$ cat src/rtl/sobel_frame_ctrl_pkg.sv
// Shared types and constants for the Sobel frame controller: FSM states,
// tag field widths, the pixel tag record and the frame-size check.
package sobel_frame_ctrl_pkg;

  // Width of the width/height inputs and of the row/col tag fields
  localparam int DIM_W = 16;
  localparam int ROW_W = 16;
  localparam int COL_W = 16;

  // Smallest legal frame dimension: the 3x3 Sobel window needs two
  // border rows/cols before the first result exists
  localparam int MIN_DIM = 3;

  // Default upper bound on accepted frame width
  localparam int DEF_MAX_WIDTH = 1000;

  typedef enum logic [2:0] {
    ST_IDLE  = 3'd0,
    ST_CHECK = 3'd1,
    ST_RUN   = 3'd2,
    ST_DRAIN = 3'd3,
    ST_DONE  = 3'd4
  } state_e;

  // Tag carried alongside each pixel from ROM read to result write
  typedef struct packed {
    logic             valid;
    logic [ROW_W-1:0] row;
    logic [COL_W-1:0] col;
  } tag_t;

  // True when the frame cannot be processed: too small for the window,
  // wider than the line buffers, or larger than the address space
  function automatic logic size_bad(input logic [DIM_W-1:0] w,
                                    input logic [DIM_W-1:0] h,
                                    input int unsigned      max_w,
                                    input int unsigned      addr_w);
    logic [31:0] prod;
    logic [32:0] limit;
    prod  = 32'(w) * 32'(h);
    limit = 33'(1) << addr_w;
    return (w < DIM_W'(MIN_DIM)) ||
           (h < DIM_W'(MIN_DIM)) ||
           (32'(w) > max_w)      ||
           ({1'b0, prod} > limit);
  endfunction

endpackage

$ cat src/rtl/sobel_tag_pipe.sv
// Fixed-depth shift register for the {valid,row,col} pixel tags. Stage k
// (0-based) holds the tag of the read issued k+1 cycles ago. Exposes the
// valid bits of every stage but the last, the column at the engine-input
// tap, and the complete final-stage tag.
module sobel_tag_pipe
  import sobel_frame_ctrl_pkg::*;
#(
  parameter int DEPTH = 3,
  parameter int TAP   = 0
) (
  input  logic             clk_i,
  input  logic             rst_i,
  input  tag_t             tag_i,
  output logic [DEPTH-2:0] valid_o,
  output logic [COL_W-1:0] tap_col_o,
  output tag_t             last_o
);

  tag_t pipe_q [DEPTH];

  // Advance every tag one stage per cycle; reset empties the pipe
  always_ff @(posedge clk_i) begin
    if (rst_i) begin
      for (int i = 0; i < DEPTH; i++) pipe_q[i] <= '0;
    end else begin
      pipe_q[0] <= tag_i;
      for (int i = 1; i < DEPTH; i++) pipe_q[i] <= pipe_q[i-1];
    end
  end

  // Gather the occupancy of all stages that still feed another stage
  always_comb begin
    valid_o = '0;
    for (int i = 0; i < DEPTH - 1; i++) valid_o[i] = pipe_q[i].valid;
  end

  assign tap_col_o = pipe_q[TAP].col;
  assign last_o    = pipe_q[DEPTH-1];

endmodule

$ cat src/rtl/sobel_frame_ctrl.sv
// Frame sequencer for the Sobel edge datapath. Validates the frame size,
// issues raster-order ROM reads (pausable with stall), tracks each pixel
// through ROM and engine latency with a tag pipe, and writes the interior
// results to the result RAM at a dense address.
module sobel_frame_ctrl
  import sobel_frame_ctrl_pkg::*;
#(
  parameter int MAX_WIDTH = DEF_MAX_WIDTH,
  parameter int ADDR_W    = 20,
  parameter int ROM_LAT   = 1,
  parameter int SOBEL_LAT = 2
) (
  input  logic               clk_i,
  input  logic               rst_i,
  input  logic               start_i,
  input  logic [15:0]        width_i,
  input  logic [15:0]        height_i,
  input  logic               stall_i,
  output logic               rom_en_o,
  output logic [ADDR_W-1:0]  rom_addr_o,
  output logic               pix_valid_o,
  output logic               row_start_o,
  input  logic signed [15:0] edge_in_i,
  output logic               res_we_o,
  output logic [ADDR_W-1:0]  res_addr_o,
  output logic signed [15:0] res_wdata_o,
  output logic               busy_o,
  output logic               done_o,
  output logic               err_o
);

  localparam int DEPTH = ROM_LAT + SOBEL_LAT;

  state_e            state_q;
  logic [DIM_W-1:0]  width_q, height_q;
  logic [ROW_W-1:0]  row_q, row_d;
  logic [COL_W-1:0]  col_q, col_d;
  logic [ADDR_W-1:0] rd_addr_q;
  logic [ADDR_W-1:0] res_addr_q;
  logic              busy_q, done_q, err_q;

  logic              issue;
  logic              last_read;
  logic              drain_empty;
  logic              res_we;
  tag_t              issue_tag;
  tag_t              last_tag;
  logic [DEPTH-2:0]  stage_valid;
  logic [COL_W-1:0]  tap_col;

  assign issue     = (state_q == ST_RUN) && !stall_i;
  assign last_read = issue &&
                     (row_q == height_q - DIM_W'(1)) &&
                     (col_q == width_q - DIM_W'(1));

  // Raster scan position after the current read: col wraps into the next row
  always_comb begin
    row_d = row_q;
    col_d = col_q;
    if (issue) begin
      if (col_q == width_q - DIM_W'(1)) begin
        col_d = '0;
        row_d = row_q + ROW_W'(1);
      end else begin
        col_d = col_q + COL_W'(1);
      end
    end
  end

  // Tag for the read going out this cycle; idle cycles push an empty tag
  always_comb begin
    issue_tag       = '0;
    issue_tag.valid = issue;
    issue_tag.row   = row_q;
    issue_tag.col   = col_q;
  end

  sobel_tag_pipe #(
    .DEPTH (DEPTH),
    .TAP   (ROM_LAT - 1)
  ) u_tag_pipe (
    .clk_i     (clk_i),
    .rst_i     (rst_i),
    .tag_i     (issue_tag),
    .valid_o   (stage_valid),
    .tap_col_o (tap_col),
    .last_o    (last_tag)
  );

  // The frame is finished once only the final stage can still hold a pixel
  assign drain_empty = ~|stage_valid;

  // Border pixels feed the window but produce no result of their own
  assign res_we = last_tag.valid &&
                  (last_tag.row >= ROW_W'(2)) &&
                  (last_tag.col >= COL_W'(2));

  // Frame FSM: latches the size, owns the scan counters and status flags
  always_ff @(posedge clk_i) begin
    if (rst_i) begin
      state_q   <= ST_IDLE;
      width_q   <= '0;
      height_q  <= '0;
      row_q     <= '0;
      col_q     <= '0;
      rd_addr_q <= '0;
      busy_q    <= 1'b0;
      done_q    <= 1'b0;
      err_q     <= 1'b0;
    end else begin
      done_q <= 1'b0;
      case (state_q)
        ST_IDLE: begin
          if (start_i) begin
            state_q   <= ST_CHECK;
            width_q   <= width_i;
            height_q  <= height_i;
            row_q     <= '0;
            col_q     <= '0;
            rd_addr_q <= '0;
            busy_q    <= 1'b1;
            err_q     <= 1'b0;
          end
        end
        ST_CHECK: begin
          if (size_bad(width_q, height_q, MAX_WIDTH, ADDR_W)) begin
            state_q <= ST_DONE;
            err_q   <= 1'b1;
            busy_q  <= 1'b0;
            done_q  <= 1'b1;
          end else begin
            state_q <= ST_RUN;
          end
        end
        ST_RUN: begin
          if (issue) begin
            row_q     <= row_d;
            col_q     <= col_d;
            rd_addr_q <= rd_addr_q + ADDR_W'(1);
          end
          if (last_read) state_q <= ST_DRAIN;
        end
        ST_DRAIN: begin
          if (drain_empty) begin
            state_q <= ST_DONE;
            busy_q  <= 1'b0;
            done_q  <= 1'b1;
          end
        end
        ST_DONE: begin
          state_q <= ST_IDLE;
        end
        default: begin
          state_q <= ST_IDLE;
        end
      endcase
    end
  end

  // Dense result address: one step per written result, restarted per frame
  always_ff @(posedge clk_i) begin
    if (rst_i) begin
      res_addr_q <= '0;
    end else if ((state_q == ST_IDLE) && start_i) begin
      res_addr_q <= '0;
    end else if (res_we) begin
      res_addr_q <= res_addr_q + ADDR_W'(1);
    end
  end

  assign rom_en_o    = issue;
  assign rom_addr_o  = rd_addr_q;
  assign pix_valid_o = stage_valid[ROM_LAT-1];
  assign row_start_o = stage_valid[ROM_LAT-1] && (tap_col == '0);
  assign res_we_o    = res_we;
  assign res_addr_o  = res_addr_q;
  assign res_wdata_o = edge_in_i;
  assign busy_o      = busy_q;
  assign done_o      = done_q;
  assign err_o       = err_q;

endmodule
$ cat config.mk
export PLATFORM = asap7
export DESIGN_NAME = sobel_frame_ctrl
export DESIGN_NICKNAME = d
export VERILOG_FILES = /design/src/rtl/sobel_frame_ctrl_pkg.sv /design/src/rtl/sobel_tag_pipe.sv /design/src/rtl/sobel_frame_ctrl.sv
export SDC_FILE = /design/constraint.sdc
export NUM_CORES = 1
export LEC_CHECK = 0
export BUFFER_PORTS_ARGS = -buffer_cell BUFx2_ASAP7_75t_R
export CELL_PAD_IN_SITES_DETAIL_PLACEMENT = 0
export CELL_PAD_IN_SITES_GLOBAL_PLACEMENT = 2
export CORE_MARGIN = 0.75
export CORE_UTILIZATION = 37
export CORNER = WC
export DETAILED_ROUTE_END_ITERATION = 8
export GPL_TIMING_DRIVEN = 1
export PLACE_DENSITY = 0.82
export SLEW_MARGIN = 20
export SYNTH_ARGS = -nofsm -noshare
export SYNTH_HDL_FRONTEND = slang
export SYNTH_SLANG_ARGS = --single-unit
$ cat constraint.sdc
# times in ps, capacitances in fF
create_clock -name clk_i -period 1430 [get_ports clk_i]
set_clock_uncertainty 20 [all_clocks]
set_input_delay 71.5 -clock clk_i [delete_from_list [all_inputs] [get_ports clk_i]]
set_output_delay 71.5 -clock clk_i [all_outputs]
set_load 5 [all_outputs]
==> results.sh, run 1 <==
export IMPL_outcome="completed"
export IMPL_hold_class="input pin to flip-flop"
export IMPL_multiInputGateArea_um2=169
export IMPL_layout_cells_most_common="INVx1"
export IMPL_timing_hold_ws_ps=5.92
export IMPL_end_kind="flip-flop"
export IMPL_min_period_ps=1409
export IMPL_ys_seq_area_frac=0.231
export IMPL_top_usage_layer="M2"
export IMPL_ys_flop_type="DFFHQNx1"
export IMPL_fill_cells=3441
export IMPL_n_antenna_cell=0
export IMPL_total_leakage_power_nw=3610
export IMPL_power_density_nw_per_um2=1970
export IMPL_areaGrowthSynthToFinish_pct=12.2
export IMPL_hold_violations=0
export IMPL_syn_avg_cell_area_um2=0.117
export IMPL_cp_arrival_ps=1498
export IMPL_reg2reg_depth=24
export IMPL_drtIter0Drc=416
export IMPL_cts_sinks=204
export IMPL_gr_usage_m3=0.174
export IMPL_ant_nets=0
export IMPL_rsz0062_at_grt="true"
export IMPL_globalRouteTotalUtil=0.0815
export IMPL_port_buffers=82
export IMPL_fin_setup_tns_ps=0
export IMPL_synth_seq_cells=204
export IMPL_yosys_warnings=2
export IMPL_rows=97
export IMPL_start_kind="flip-flop"
export IMPL_netlist_instances=2193
export IMPL_firstDrtPassIters=4
export IMPL_fin_crit_sh=0.985
export IMPL_grt_pass1_vias=16233
export IMPL_viasPerCell=6.50
export IMPL_synth_area_leader_cell="DFFHQNx1"
export IMPL_initial_core_util=0.373
export IMPL_crit_type="flip-flop to flip-flop"
export IMPL_post_dp_hpwl_um=4240
export IMPL_ctsRootBufferMaster="BUFx8"
export IMPL_required_ps=1519
export IMPL_die_x_um=27.9
export IMPL_vias=17176
export IMPL_drive_gt1_frac=0.338
export IMPL_die_h_um=27.9
export IMPL_clk_path_buf_depth=3
export IMPL_ir_drop_mv=0.960
export IMPL_yosysTopAreaCellShare=0.231
export IMPL_final_cell_mix="402 x INVx1, 364 x NOR2x1, 256 x BUFx2"
export IMPL_cts_inserted_buffers=13
export IMPL_core_area_um2=690
export IMPL_cts_tree="done"
export IMPL_synth_distinct_cells=39
export IMPL_grt_ovfl_total=0
export IMPL_place_gp_congestion=0.572
export IMPL_slew_headroom=0.239
export IMPL_syn_nets=2432
export IMPL_sequential_cell_area_um2=59.7
export IMPL_worst_slew_pin_slew_ps=244
export IMPL_wl_per_cell_um=1.98
export IMPL_wl_um=5230
export IMPL_h_tree_depth=1
export IMPL_ios=115
export IMPL_synth_area_um2=258
export IMPL_drc=0
export IMPL_slew_viol_final=0
export IMPL_m4_usage=0.0164
export IMPL_drv_cap=0
export IMPL_async_reset_ff_frac=0
export IMPL_die_area_um2=778
export IMPL_hold_depth=3
export IMPL_grt_util_m2=0.196
export IMPL_cp_max_fo=5
export IMPL_nets=2630
export IMPL_max_freq_mhz=710
export IMPL_setup_violations=0
export IMPL_yosys_top_cells_area="DFFHQNx1 23%, FAx1 15%, NOR2x1 13%, INVx1 6.8%, XNOR2x2 5.9%"
export IMPL_cts_clk_slew_worst_paths_ps=25
export IMPL_grt_max_degree=58
export IMPL_clk_latency_ps=120
export IMPL_grt_first_pass_wirelength_um=8250
path summary, 6_finish.rpt:
| path | slack (ps) | to | startpoint |
|---|---|---|---|
| max reg2reg | 21 | busy_o$_SDFFE_PP0P_ | width_q[2]$_SDFFE_PP0P_ |
| max | 21 | busy_o$_SDFFE_PP0P_ | width_q[2]$_SDFFE_PP0P_ |
| min reg2reg | 41 | u_tag_pipe.pipe_q[0][56]$_SDFF_PP0_ | u_tag_pipe.pipe_q[0][23]$_SDFF_PP0_ |
| min | 6 | width_q[0]$_SDFFE_PP0P_ | width_i[0] |
what timing repair did:
| action | in CTS | in global routing |
|---|---|---|
| hold buffers | 27 | 0 |
| setup buffers | 17 | 99 |
| setup endpoints to repair | 5 | 5 |
| hold endpoints to repair | 63 | 0 |
| gates resized for setup | 2 | 38 |
| cloned | 0 | 1 |
| pin swaps | 12 | 94 |
critical path, cell delays in order (launching register included):
cell and delay, ps:
DFFHQNx1 108, BUFx3 55, BUFx2 34, NOR2x1 20, FAx1 92, BUFx2 50, NOR2x1 25, FAx1 75
INVx1 35, FAx1 66, INVx1 27, FAx1 57, INVx1 27, FAx1 96, BUFx2 48, XOR2x2 61
NAND2x1 20, OR5x1 79, OA211x2 67, OA211x2 57, OR4x1 55, OR5x1 65, OR4x1 64, OA22x2 42
OA211x2 52
cell type report:
| class | instances | share of cell area |
|---|---|---|
| Multi-Input combinational cell | 1421 | 0.586 |
| Timing Repair Buffer | 348 | 0.101 |
| Clock inverter | 6 | 0.00464 |
| Sequential cell | 204 | 0.206 |
| Tap cell | 243 | 0.0245 |
| Clock buffer | 16 | 0.0155 |
| Inverter | 403 | 0.0610 |
flip-flops by register name, indices dropped and copies added (netlist names):
signal / cells
u_tag_pipe.pipe_q: 94
res_addr_o: 20
rom_addr_o: 20
col_q: 16
height_q: 16
row_q: 16
width_q: 16
state_q: 3
busy_o: 1
done_o: 1
err_o: 1
cell usage after synthesis (10+ instances only):
library cell and instances:
OR3x1 75, OR2x2 64, OR5x1 11, BUFx2 163, AO21x1 47, OAI21x1 25
AOI21x1 23, DFFHQNx1 204, OR4x1 30, NOR3x1 10, OA21x2 33, MAJx2 28
NAND2x1 86, AND3x1 77, OA211x2 54, AND4x1 18, NOR2x1 376, AND2x2 55
FAx1 187, INVx1 403, XOR2x2 73, XNOR2x2 94
per-stage QoR:
step | instances | utilization | worst slack [ps] | area, µm² | total power [mW]
after floorplan | 2193 | - | -8.82 | 260 | 0.404
after global placement | 2471 | 0.392 | -23.9 | 270 | 0.440
after detailed placement | 2473 | 0.392 | -41.0 | 270 | 0.442
after CTS | 2539 | 0.405 | 0.598 | 280 | 0.555
after global routing | 2641 | 0.419 | -27.5 | 289 | 0.591
final | 2641 | 0.419 | 20.8 | 289 | 0.570
where the power goes:
part / internal [mW] / switching [mW]
Sequential: 0.139 / 0.00470
Clock: 0.0548 / 0.0510
Combinational: 0.154 / 0.163
Total: 0.347 / 0.219
cell families (layout without fill, tap and decap cells):
kind of cell | Yosys count | count (layout) | share of synthesized area
XOR/XNOR | 170 | 170 | 0.106
flip-flops | 204 | 204 | 0.231
AND/OR/NAND/NOR | 815 | 815 | 0.286
buffers and inverters | 569 | 773 | 0.116
AO/OA/AOI/OAI | 220 | 221 | 0.0995
adder cells (fa/ha/maj) | 215 | 215 | 0.162
layer usage:
metal | up-vias | wire length, µm
M1 | 6717 | -
M2 | 9688 | 2100
M3 | 683 | 2680
M4 | 78 | 374
M5 | 10 | 75
M6 | 0 | 1
M7 | - | 0
Power figures use the tool's default switching activity.
==> inputs of run 2 (changes only) <==
- CORE_UTILIZATION: 37 -> 25
- PLACE_DENSITY: 0.82 -> 0.61
==> results.sh, run 2 (synthesis results as in run 1) <==
export IMPL_outcome="finished, violations left"
export IMPL_violations="negative setup slack"
export IMPL_hold_class="input pin to flip-flop"
export IMPL_max_freq_mhz=688
export IMPL_areaGrowthSynthToFinish_pct=11.8
export IMPL_required_ps=1515
export IMPL_power_density_nw_per_um2=1980
export IMPL_wl_per_cell_um=2.15
export IMPL_switchingPower_mw=0.220
export IMPL_place_gp_congestion=0.559
export IMPL_p_seq_frac=0.252
export IMPL_critical_path_buf_inv_count=9
export IMPL_crit_type="flip-flop to flip-flop"
export IMPL_viasPerCell=6.39
export IMPL_wl_um=5740
export IMPL_vias=17035
export IMPL_grt_first_pass_wirelength_um=8930
export IMPL_firstDrtPassIters=4
export IMPL_instances_no_fill=2667
export IMPL_ios=115
export IMPL_nets=2602
export IMPL_globalRouteTotalUtil=0.0618
export IMPL_cp_slowest_stage_delay_ps=104
export IMPL_ir_drop_mv=0.863
export IMPL_drive_gt1_frac=0.329
export IMPL_drtIter0Drc=366
export IMPL_slew_viol_final=0
export IMPL_cts_sinks=204
export IMPL_cp_max_fo=7
export IMPL_die_h_um=33.6
export IMPL_worst_slew_pin_slew_ps=237
export IMPL_p_int_mw=0.347
export IMPL_die_x_um=33.6
export IMPL_largest_reg_flops=94
export IMPL_stdcell_area_um2=288
export IMPL_setup_violations=2
export IMPL_drv_cap=0
export IMPL_min_period_ps=1454
export IMPL_grt_pass1_vias=16368
export IMPL_initial_core_util=0.252
export IMPL_grt_max_degree=64
export IMPL_final_cell_mix="402 x INVx1, 371 x NOR2x1, 248 x BUFx2"
export IMPL_n_antenna_cell=0
export IMPL_hold_violations=0
export IMPL_fin_crit_sh=1.02
export IMPL_slowest_stage="FAx1"
export IMPL_start_kind="flip-flop"
export IMPL_layout_cells_most_common="INVx1"
export IMPL_post_dp_hpwl_um=4740
export IMPL_regMostFlops="u_tag_pipe.pipe_q"
export IMPL_cts_clk_slew_worst_paths_ps=26
export IMPL_rsz0062_at_grt="true"
export IMPL_netSwitchingFraction=0.386
export IMPL_place_ws_ps=-68.6
export IMPL_drc=0
export IMPL_die_area_um2=1130
export IMPL_p_clk_frac=0.194
export IMPL_grt_ovfl_total=0
export IMPL_p_comb_frac=0.554
export IMPL_p_total_mw=0.571
export IMPL_multiInputGateArea_um2=169
export IMPL_place_inst=2568
export IMPL_cp_arrival_ps=1539
export IMPL_end_kind="flip-flop"
export IMPL_ctsRootBufferMaster="BUFx8"
export IMPL_core_area_um2=1020
export IMPL_clk_latency_ps=121
export IMPL_cts_tree="done"
export IMPL_cpLargestDelayFamily="adder cells"
export IMPL_ant_nets=0
export IMPL_rows=118
export IMPL_h_tree_depth=1
export IMPL_fin_ws_ps=-24.3
export IMPL_slew_headroom=0.258
export IMPL_total_leakage_power_nw=3560
export IMPL_placed_area_um2=276
export IMPL_sequential_cell_area_um2=59.7
export IMPL_clk_path_buf_depth=3
export IMPL_port_buffers=82
export IMPL_cts_inserted_buffers=14
export IMPL_fill_cells=4720
-- run 2: cell count changes in the layout (fill, tap and decap cells not counted), sizes merged --
| cell | change |
|---|---|
| INV | -1 |
| OA211 | -1 |
| BUF | -25 |
-- run 2: worst min-delay path, stage by stage --
cell and delay (ps):
BUFx2 23, BUFx2 26, OA211x2 46
-- run 2: layout make-up --
type | count | area share
Clock buffer | 19 | 0.0170
Sequential cell | 204 | 0.207
Inverter | 403 | 0.0613
Clock inverter | 5 | 0.00435
Multi-Input combinational cell | 1420 | 0.586
Tap cell | 296 | 0.0300
Timing Repair Buffer | 320 | 0.0938
-- run 2: power by group through the flow --
stage                     sequential, mW  combinational [mW]  clock [mW]
after floorplan                    0.146               0.259           0
after global placement             0.149               0.306           0
after detailed placement           0.149               0.307           0
after CTS                          0.144               0.316       0.112
after global routing               0.144               0.334       0.117
final                              0.144               0.316       0.111
-- run 2: through the flow --
step	util	setup TNS, ps	hold WS, ps
finish	0.282	-27.8	6.62
global route	0.282	-326	0.375
CTS	0.280	-85.9	0.418
detailed placement	0.270	-294	52.1
global placement	0.270	-250	51.7
floorplan	-	-8.82	51.7
-- run 2: final timing paths --
path                                       start                             endpoint  slack, ps  cells past startpoint
min                                  height_i[4]             height_q[4]$_SDFFE_PP0P_          7                      3
max                     height_q[5]$_SDFFE_PP0P_                  busy_o$_SDFFE_PP0P_        -24                     27
max reg2reg             height_q[5]$_SDFFE_PP0P_                  busy_o$_SDFFE_PP0P_        -24                     27
min reg2reg  u_tag_pipe.pipe_q[0][31]$_SDFF_PP0_  u_tag_pipe.pipe_q[0][64]$_SDFF_PP0_         45                      1
-- run 2: layer usage --
| metal | GRT usage | part of all wire | vias to the layer above | wire [µm] |
|---|---|---|---|---|
| M7 | 0 | 0 | - | 0 |
| M6 | 0.000278 | 0.00017 | 0 | 1 |
| M5 | 0.00348 | 0.010 | 10 | 58 |
| M4 | 0.0120 | 0.054 | 67 | 310 |
| M3 | 0.130 | 0.50 | 536 | 2860 |
| M2 | 0.153 | 0.44 | 9762 | 2510 |
| M1 | - | - | 6660 | - |
-- run 2: timing repair --
item	4_1_cts	5_1_grt
gates cloned	0	0
endpoints found under the hold margin	26	11
setup buffers	22	16
gates resized for setup	11	6
setup endpoints to repair	5	5
hold buffers	26	11
pin swaps	23	29
